[config.mk]
export PLATFORM = asap7
export DESIGN_NAME = fifo_sync
export DESIGN_NICKNAME = d
export VERILOG_FILES = /design/src/rtl/fifo_sync.sv
export SDC_FILE = /design/constraint.sdc
export NUM_CORES = 1
export LEC_CHECK = 0
export BUFFER_PORTS_ARGS = -buffer_cell BUFx4_ASAP7_75t_R
export CORE_MARGIN = 1.2
export CORE_UTILIZATION = 40
export CORNER = BC
export CTS_BUF_LIST = BUFx8_ASAP7_75t_R
export DETAILED_ROUTE_END_ITERATION = 6
export PLACE_DENSITY = 0.68
export SYNTH_ARGS = -nofsm -noshare
export SYNTH_HDL_FRONTEND = slang
export SYNTH_SLANG_ARGS = --single-unit
[constraint.sdc]
# times in ps, capacitances in fF
create_clock -name clk -period 310 [get_ports clk]
set_input_delay 77.5 -clock clk [delete_from_list [all_inputs] [get_ports clk]]
set_output_delay 77.5 -clock clk [all_outputs]
set_load 10 [all_outputs]
[src/rtl/fifo_sync.sv]
// Single-clock FIFO: DEPTH = 2**ADDR_WIDTH words of DATA_WIDTH bits.
// Illegal pushes (full) and pops (empty) are silently dropped.
//
// Ports:
//   clk      in  single clock, all state on rising edge
//   rst_n    in  async active-low reset
//   wr_en    in  push request
//   rd_en    in  pop request
//   data_in  in  word to push
//   data_out out registered word of the last accepted pop
//   full     out registered, DEPTH words stored
//   empty    out registered, no words stored
module fifo_sync #(
  parameter int DATA_WIDTH = 8,
  parameter int ADDR_WIDTH = 4
) (
  input  logic                  clk,
  input  logic                  rst_n,
  input  logic                  wr_en,
  input  logic                  rd_en,
  input  logic [DATA_WIDTH-1:0] data_in,
  output logic [DATA_WIDTH-1:0] data_out,
  output logic                  full,
  output logic                  empty
);

  localparam int DEPTH = 1 << ADDR_WIDTH;
  localparam logic [ADDR_WIDTH:0] PTR_ONE = 1;

  logic [DATA_WIDTH-1:0] r_mem [DEPTH];
  logic [ADDR_WIDTH:0]   r_wr_ptr;
  logic [ADDR_WIDTH:0]   r_rd_ptr;
  logic [DATA_WIDTH-1:0] r_data_out;
  logic                  r_full;
  logic                  r_empty;

  logic                  w_write_ok;
  logic                  w_read_ok;
  logic [ADDR_WIDTH:0]   w_wr_next;
  logic [ADDR_WIDTH:0]   w_rd_next;
  logic                  w_full_next;
  logic                  w_empty_next;

  // Accept decisions use the registered (pre-edge) flags.
  assign w_write_ok = wr_en & ~r_full;
  assign w_read_ok  = rd_en & ~r_empty;

  assign w_wr_next = w_write_ok ? r_wr_ptr + PTR_ONE
                                : r_wr_ptr;
  assign w_rd_next = w_read_ok ? r_rd_ptr + PTR_ONE
                               : r_rd_ptr;

  // Wrap bit distinguishes full from empty when
  // the low address bits coincide.
  assign w_empty_next = (w_wr_next == w_rd_next);
  assign w_full_next  =
    (w_wr_next[ADDR_WIDTH] != w_rd_next[ADDR_WIDTH]) &&
    (w_wr_next[ADDR_WIDTH-1:0] ==
     w_rd_next[ADDR_WIDTH-1:0]);

  // Storage is not reset; stale words are unreachable
  // once the pointers are cleared.
  always_ff @(posedge clk) begin
    if (w_write_ok)
      r_mem[r_wr_ptr[ADDR_WIDTH-1:0]] <= data_in;
  end

  always_ff @(posedge clk or negedge rst_n) begin
    if (!rst_n) begin
      r_wr_ptr   <= '0;
      r_rd_ptr   <= '0;
      r_data_out <= '0;
      r_full     <= 1'b0;
      r_empty    <= 1'b1;
    end else begin
      r_wr_ptr <= w_wr_next;
      r_rd_ptr <= w_rd_next;
      r_full   <= w_full_next;
      r_empty  <= w_empty_next;
      if (w_read_ok)
        r_data_out <= r_mem[r_rd_ptr[ADDR_WIDTH-1:0]];
    end
  end

  assign data_out = r_data_out;
  assign full     = r_full;
  assign empty    = r_empty;

endmodule

==> results of run 1 <==
[metal layers]
metal	global-route usage	share of wire	vias to the layer above
M7	0	0	-
M6	0	0	0
M5	0.0153	0.019	0
M4	0.0205	0.085	35
M3	0.133	0.46	347
M2	0.183	0.43	3656
M1	-	-	2553
[area by class of cell]
cell class | instances | area [um2] | share of cell area
inverters | 83 | 3.65 | 0.0341
clock buffers | 19 | 3.32 | 0.0311
flip-flops and latches | 148 | 44.9 | 0.420
clock inverters | 10 | 0.569 | 0.00531
tie cells | 20 | 0.875 | 0.00817
well taps | 116 | 3.38 | 0.0316
multi-input cells | 480 | 47.2 | 0.440
repair buffers | 29 | 3.19 | 0.0298
[final timing paths]
kind	startpoint	end	slack [ps]
hold reg to reg	r_mem[3][1]$_DFFE_PP_	r_mem[3][1]$_DFFE_PP_	45
max in group asynchronous	rst_n	empty$_DFF_PN1_	252
setup reg to reg	r_rd_ptr[1]$_DFF_PN0_	data_out[4]$_DFFE_PN0P_	65
min in group clk	r_mem[3][1]$_DFFE_PP_	r_mem[3][1]$_DFFE_PP_	45
hold / removal	rst_n	data_out[2]$_DFFE_PN0P_	35
setup / recovery	r_rd_ptr[1]$_DFF_PN0_	data_out[4]$_DFFE_PN0P_	65
[registers in the layout, summed over array words and instances (netlist names)]
| signal | cells |
|---|---|
| full | 1 |
| empty | 1 |
| r_rd_ptr | 5 |
| data_out | 8 |
| r_mem | 128 |
| r_wr_ptr | 5 |
[placed cells by master (no fill, tap or decap), drive strengths merged]
master,n
DFFASRHQN,20
OR5,10
OR3,21
AND5,2
OA211,72
AND3,19
BUF,48
AND4,3
AO21,74
OAI21,2
AND2,10
OR4,2
XNOR2,10
TIEHI,20
OR2,1
INV,93
XOR2,4
NOR2,36
OA21,77
DFFHQN,128
NAND2,137
[power groups by stage]
stage / combinational, uW / clock, uW / sequential [uW]
finish: 1880 / 544 / 1630
global route: 1960 / 570 / 1650
CTS: 1870 / 548 / 1630
detailed placement: 1870 / 0 / 1650
global placement: 1860 / 0 / 1660
floorplan: 1740 / 0 / 1610
[through the flow]
step / hold WS, ps / total power [uW]
floorplan: 43.6 / 3350
global placement: 44.6 / 3510
detailed placement: 44.7 / 3520
CTS: 34.3 / 4060
global route: 32.7 / 4190
finish: 34.9 / 4060
[cells by family after synthesis]
logic type | count (synthesis) | synth area share
AND/OR/NAND/NOR | 241 | 0.218
AO/OA/AOI/OAI | 225 | 0.229
flip-flops | 148 | 0.447
buffers and inverters | 136 | 0.0825
XOR/XNOR | 14 | 0.0227
other | 1 | 0.000436
==> results.py, run 1 <==
metrics = {
    "setup_path": {
        "cpPeakStageDelay_ps": 51,
        "reg2reg_depth": 4,
        "cp_num_cells": 4,
        "cp.required_ps": 354,
        "path_max_fanout": 106,
        "path_cells": "BUFx24 -> OA211x2 -> OR5x1 -> OA211x2",
        "cp_num_buf_inv": 1,
        "cp-start-kind": "flop",
        "critPathArrivalTime_ps": 289,
        "cpLargestDelayFamily": "compound AO/OA/AOI/OAI gates",
        "path_common_cell": "OA211x2",
        "worstSetupPathType": "reg2reg",
        "cp-end-kind": "flop",
        "cp_slowest_cell": "OA211x2",
    },
    "clock_tree": {
        "clockBufferDepth": 2,
        "clk_latency_ps": 49,
        "cts-root-buf": "BUFx8",
        "postCtsSetupBuffers": 0,
        "clk_pin_slew_ps": 12,
        "htreeDepth": 4,
        "cts_sinks": 148,
        "cts_buffers": 17,
        "cts_hold_buf": 0,
        "cts_tree": "built",
        "ctsResizeCount": 0,
    },
    "pwr": {
        "p_sw_uw": 1410,
        "switching_share": 0.347,
        "peakVddDrop_mv": 23.4,
        "cell_internal_pwr_uw": 2650,
        "clkPwrFrac": 0.134,
        "p_comb_frac": 0.464,
        "power_per_cell_area_mw_per_mm2": 37900,
        "cellLeakagePower_uw": 0.0627,
        "p_seq_frac": 0.402,
    },
    "sta": {
        "setup_violations": 0,
        "drv_slew": 0,
        "setup_ws_ps": 65.2,
        "worst_pin_slew_ps": 156,
        "fin_crit_sh": 0.790,
        "rsz0062_at_grt": "no",
        "hold_viol": 0,
        "relSlewSlack": 0.512,
        "period_minus_slack_ps": 245,
        "clock_skew_ps": 4.50,
        "tns_ps": 0,
        "fmax_ghz": 4.09,
    },
    "yosys": {
        "synthArstFlopShare": 0.135,
        "synth_most_common_cell": "NAND2x1",
        "syn_inst": 765,
        "synth_seq_cells": 148,
        "yosysSeqAreaShare": 0.447,
        "synthTopCellsByCount": "NAND2x1 (136), DFFHQNx1 (128), INVx1 (82)",
        "ys_top_cells_by_area": "DFFHQNx1 (37%), NAND2x1 (12%), OA211x2 (8.4%)",
        "synth_top_area_frac": 0.372,
        "syn_area_um2": 100,
        "synth_top_area_cell": "DFFHQNx1",
        "synth.distinct_cells": 29,
        "synthFlopType": "DFFHQNx1",
        "synth.avg_cell_area_um2": 0.131,
        "ys.warnings.count": 1,
    },
    "detailed_routing": {
        "first_pass_iters": 6,
        "routedWlPerCell_um": 2.19,
        "vias": 6591,
        "wl_m4_um": 168,
        "wl_m2_um": 858,
        "drt_iter0_drc": 168,
        "wl_m3_um": 922,
        "drt-total-wl_um": 1990,
        "drc": 0,
        "ant_nets": 0,
        "vias_per_cell": 7.28,
    },
    "layout": {
        "final_util": 0.434,
        "drive_gt1_frac": 0.293,
        "fill_cells": 1214,
        "design_area_um2": 107,
        "antenna_cells": 0,
        "nNetsFinal": 791,
        "fin_cells": 905,
        "area_growth_pct": 6.64,
    },
    "floorplan": {
        "die_x_um": 18.2,
        "io_pins": 22,
        "fp.dieH_um": 18.2,
        "coreArea_um2": 247,
        "die_area_um2": 333,
        "start_util": 0.407,
        "rows": 58,
    },
    "placed_design": {
        "placed_cell_area_um2": 103,
        "dp_cells": 876,
        "dp_hpwl_um": 1310,
        "io_buffers": 21,
        "place_congestion": 0.582,
        "dpl_worst_slack_ps": 58.2,
    },
    "global_routing": {
        "first_global_vias": 5743,
        "grt_use_total": 0.0719,
        "grt-ovfl-total": 0,
        "grt_max_degree": 107,
        "grt_pass1_wl_um": 3060,
    },
    "outcome": {
        "status": "finished clean",
    },
    "min_path": {
        "holdCritPathClass": "in2async",
    },
    "run": {
        "drv_cap": 0,
    },
}
No activity file was read; power rests on OpenSTA's default activity.
==> run 2, diff against run 1 <==
clock period = 248 ps   (was 310 ps; I/O delays follow)
==> results.py, run 2 (synthesis results as in run 1) <==
metrics = {
    "outcome": {
        "status": "finished clean",
    },
    "setup_path": {
        "r2r_setup_slack_ps": 24,
        "cp.required_ps": 290,
        "path_max_fanout": 54,
        "path_cells": "BUFx6f -> BUFx6f -> OA211x2 -> OR5x1 -> OA211x2",
        "cp_num_buf_inv": 2,
        "cpPeakStageDelay_ps": 42,
        "cp_slowest_cell": "DFFASRHQNx1",
        "cp-end-kind": "flop",
        "worstSetupPathType": "reg2reg",
        "rr_startpoint": "r_rd_ptr[1]$_DFF_PN0_",
        "critPathArrivalTime_ps": 266,
        "reg2reg_to": "data_out[4]$_DFFE_PN0P_",
        "reg2reg_depth": 5,
        "cpLargestDelayFamily": "compound AO/OA/AOI/OAI gates",
        "cp-start-kind": "flop",
    },
    "sta": {
        "worst_pin_slew_ps": 93.7,
        "whs_ps": 16.7,
        "fmax_ghz": 4.47,
        "setup_violations": 0,
        "relSlewSlack": 0.707,
        "fin_crit_sh": 0.901,
        "rsz0062_at_grt": "no",
        "period_minus_slack_ps": 224,
        "tns_ps": 0,
        "clock_skew_ps": 3.51,
        "hold_viol": 0,
        "drv_slew": 0,
    },
    "layout": {
        "area_growth_pct": 8.21,
        "antenna_cells": 0,
        "largest_reg_flops": 128,
        "final_cell_mix": "NAND2x1 (136), DFFHQNx1 (128), INVx1 (86), OA21x2 (77), AO21x1 (74)",
        "final_common_cell": "NAND2x1",
        "drive_gt1_frac": 0.306,
        "nNetsFinal": 806,
        "fin_cells": 922,
    },
    "detailed_routing": {
        "drt-total-wl_um": 1970,
        "drt_iter0_drc": 132,
        "first_pass_iters": 4,
        "drc": 0,
        "vias": 6579,
        "routedWlPerCell_um": 2.14,
        "vias_per_cell": 7.14,
        "ant_nets": 0,
    },
    "clock_tree": {
        "cts_tree": "built",
        "clk_pin_slew_ps": 14,
        "postCtsSetupBuffers": 0,
        "ctsResizeCount": 0,
        "cts_hold_buf": 0,
        "cts-root-buf": "BUFx8",
        "clk_latency_ps": 49,
        "cts_sinks": 148,
        "clockBufferDepth": 2,
        "cts_buffers": 17,
        "htreeDepth": 4,
    },
    "placed_design": {
        "dp_cells": 891,
        "dp_hpwl_um": 1320,
        "io_buffers": 21,
        "place_congestion": 0.560,
    },
    "global_routing": {
        "grt_use_total": 0.0713,
        "grt-ovfl-total": 0,
        "grt_max_degree": 55,
        "grt_pass1_wl_um": 3060,
        "first_global_vias": 5762,
    },
    "floorplan": {
        "fp.dieH_um": 18.2,
        "rows": 58,
        "die_x_um": 18.2,
        "die_area_um2": 333,
        "start_util": 0.407,
        "io_pins": 22,
        "coreArea_um2": 247,
    },
    "pwr": {
        "peakVddDrop_mv": 16.6,
        "power_per_cell_area_mw_per_mm2": 47200,
        "cellLeakagePower_uw": 0.0647,
    },
    "min_path": {
        "holdCritPathClass": "in2async",
    },
    "run": {
        "drv_cap": 0,
    },
}
## run 2: layout make-up
cell class / instances / area, um2
Sequential cell: 148 / 44.9
Tie cell: 20 / 0.875
Clock inverter: 12 / 0.831
Timing Repair Buffer: 44 / 4.51
Clock buffer: 19 / 3.32
Inverter: 83 / 3.65
Tap cell: 116 / 3.38
Multi-Input combinational cell: 480 / 47.2
Fill cell: 1193 / 138
## run 2: worst max-delay path by stage
| stage | startpoint | end | slack [ps] | cells past startpoint |
|---|---|---|---|---|
| 2_1_floorplan | wr_en | empty$_DFF_PN1_ | 37 | 6 |
| 3_3_place_gp | rd_en | empty$_DFF_PN1_ | 30 | 6 |
| 3_5_place_dp | rd_en | full$_DFF_PN0_ | 27 | 6 |
| 4_1_cts | r_rd_ptr[2]$_DFF_PN0_ | full$_DFF_PN0_ | 30 | 5 |
| 5_1_grt | r_rd_ptr[1]$_DFF_PN0_ | data_out[4]$_DFFE_PN0P_ | 19 | 6 |
| 6_report | r_rd_ptr[1]$_DFF_PN0_ | data_out[4]$_DFFE_PN0P_ | 24 | 5 |
## run 2: power by group
| group | internal, uW | total (uW) | switching (uW) | leakage, uW |
|---|---|---|---|---|
| registers | 1710 | 2020 | 311 | 0.0212 |
| clock network | 366 | 712 | 346 | 0.00343 |
| logic | 1250 | 2390 | 1140 | 0.0401 |
| total | 3330 | 5120 | 1790 | 0.0647 |
## run 2: worst reg2reg max path, stage delays in order, from the launching register on
cell and delay (ps):
DFFASRHQNx1 42, BUFx6f 19, BUFx6f 31, OA211x2 62, OR5x1 34, OA211x2 29
## run 2: routing by layer
| layer | global-route usage | wire length, um | vias to the layer above |
|---|---|---|---|
| M1 | - | - | 2585 |
| M2 | 0.180 | 871 | 3666 |
| M3 | 0.135 | 926 | 294 |
| M4 | 0.0168 | 140 | 34 |
| M5 | 0.0158 | 32 | 0 |
| M6 | 0 | 0 | 0 |
| M7 | 0 | 0 | - |
## run 2: metrics by stage
step                area (um2)  power (uW)  worst slack, ps   util
floorplan                  101        4190             37.3      -
global placement           104        4420             29.9  0.423
detailed placement         104        4430             27.4  0.423
CTS                        109        5120             30.0  0.440
global route               109        5280             19.1  0.440
finish                     109        5120             24.5  0.440
==> run 3, diff against run 2 <==
REMOVE_ABC_BUFFERS = 1   (was unset)
==> results.py, run 3 (synthesis results as in run 1) <==
metrics = {
    "outcome": {
        "status": "finished clean",
    },
    "floorplan": {
        "die_area_um2": 333,
        "start_util": 0.407,
        "coreArea_um2": 247,
        "fp.dieH_um": 18.2,
        "io_pins": 22,
        "rows": 58,
        "die_x_um": 18.2,
    },
    "sta": {
        "setup_violations": 0,
        "rsz0062_at_grt": "no",
        "fmax_ghz": 4.63,
        "drv_slew": 0,
        "period_minus_slack_ps": 216,
        "worst_pin_slew_ps": 63.4,
        "fin_crit_sh": 0.871,
        "hold_viol": 0,
        "clock_skew_ps": 3.50,
        "relSlewSlack": 0.802,
    },
    "clock_tree": {
        "cts_sinks": 148,
        "cts_buffers": 17,
        "cts_tree": "built",
        "cts-root-buf": "BUFx8",
        "clk_latency_ps": 49,
        "clk_pin_slew_ps": 12,
        "cts_hold_buf": 0,
        "htreeDepth": 4,
        "postCtsSetupBuffers": 0,
        "clockBufferDepth": 2,
        "ctsResizeCount": 0,
    },
    "detailed_routing": {
        "routedWlPerCell_um": 2.11,
        "drt-total-wl_um": 1960,
        "ant_nets": 0,
        "drt_iter0_drc": 105,
        "first_pass_iters": 4,
        "vias": 6499,
        "vias_per_cell": 7.03,
        "drc": 0,
    },
    "layout": {
        "drive_gt1_frac": 0.313,
        "fin_cells": 925,
        "nNetsFinal": 808,
        "largest_reg_flops": 128,
        "design_area_um2": 109,
        "seqCellArea_um2": 44.9,
        "area_growth_pct": 8.57,
        "multi_input_area_um2": 47.2,
        "fill_cells": 1246,
        "final_common_cell": "NAND2x1",
        "antenna_cells": 0,
        "final_cell_mix": "NAND2x1 (136), DFFHQNx1 (128), INVx1 (83), OA21x2 (77), AO21x1 (74)",
    },
    "setup_path": {
        "startpoint": "r_rd_ptr[0]$_DFF_PN0_",
        "rr_startpoint": "r_rd_ptr[0]$_DFF_PN0_",
        "cp-start-kind": "flop",
        "cp.required_ps": 290,
        "cp-end-kind": "flop",
        "path_max_fanout": 23,
        "worstSetupPathType": "reg2reg",
        "critPathArrivalTime_ps": 258,
    },
    "placed_design": {
        "place_congestion": 0.534,
        "placed_cell_area_um2": 105,
        "io_buffers": 21,
        "dp_cells": 893,
        "dp_hpwl_um": 1280,
    },
    "pwr": {
        "power_per_cell_area_mw_per_mm2": 47300,
        "peakVddDrop_mv": 15.9,
        "cellLeakagePower_uw": 0.0648,
    },
    "global_routing": {
        "grt_max_degree": 37,
        "grt_pass1_wl_um": 3030,
        "first_global_vias": 5662,
        "grt-ovfl-total": 0,
        "grt_use_total": 0.0714,
    },
    "run": {
        "drv_cap": 0,
    },
    "min_path": {
        "holdCritPathClass": "in2async",
    },
}
==> run 3: changes by cell type in the layout (fill, tap and decap cells not counted) <==
cell,previous run,this run
BUFx3,17,20
BUFx6f,6,5
BUFx8,19,21
INVx1,86,83
INVx2,2,7
INVx4,2,0
INVx5,2,0
INVx6,0,1
==> run 3: layer usage <==
metal  wire length [um]  track usage
M2                  856        0.180
M3                  894        0.132
M4                  170       0.0192
M5                   33       0.0175
M6                    0            0
M7                    0            0
==> run 3: final cells by class <==
cell class,instances,area share
Timing Repair Buffer,46,0.0424
Tie cell,20,0.00803
Clock inverter,11,0.00669
Inverter,83,0.0334
Tap cell,116,0.0310
Clock buffer,21,0.0337
Sequential cell,148,0.412
Multi-Input combinational cell,480,0.433
==> run 3: worst paths after layout <==
| path | to | slack [ps] | cells past startpoint |
|---|---|---|---|
| setup / recovery | data_out[3]$_DFFE_PN0P_ | 32 | 5 |
| hold / removal | r_rd_ptr[4]$_DFF_PN0_ | 20 | 1 |
| setup reg to reg | data_out[3]$_DFFE_PN0P_ | 32 | 5 |
| hold reg to reg | r_mem[6][4]$_DFFE_PP_ | 45 | 2 |
| max in group asynchronous | empty$_DFF_PN1_ | 204 | 1 |
| min in group clk | r_mem[9][6]$_DFFE_PP_ | 42 | 2 |
==> run 3: worst max-delay path, stage by stage, from the launching register on <==
cell and delay [ps]:
DFFASRHQNx1 43, BUFx3 30, NOR2x1 32, OA211x2 41, OR5x1 32, OA211x2 28
==> run 3: where the power goes <==
group | total, uW | switching [uW] | internal [uW]
clock network | 738 | 340 | 398
registers | 2030 | 316 | 1710
logic | 2390 | 1130 | 1260
==> run 3: metrics by stage <==
step / hold slack [ps] / total power [uW] / utilization / setup TNS [ps] / setup WS [ps]
after floorplan: 36.2 / 4090 / - / -2823 / -232
after global placement: 44.5 / 4420 / 0.424 / 0 / 29.1
after detailed placement: 44.6 / 4430 / 0.424 / 0 / 27.6
after CTS: 18.4 / 5160 / 0.441 / 0 / 34.6
after global routing: 18.2 / 5310 / 0.441 / 0 / 26.3
final: 19.7 / 5150 / 0.441 / 0 / 31.9
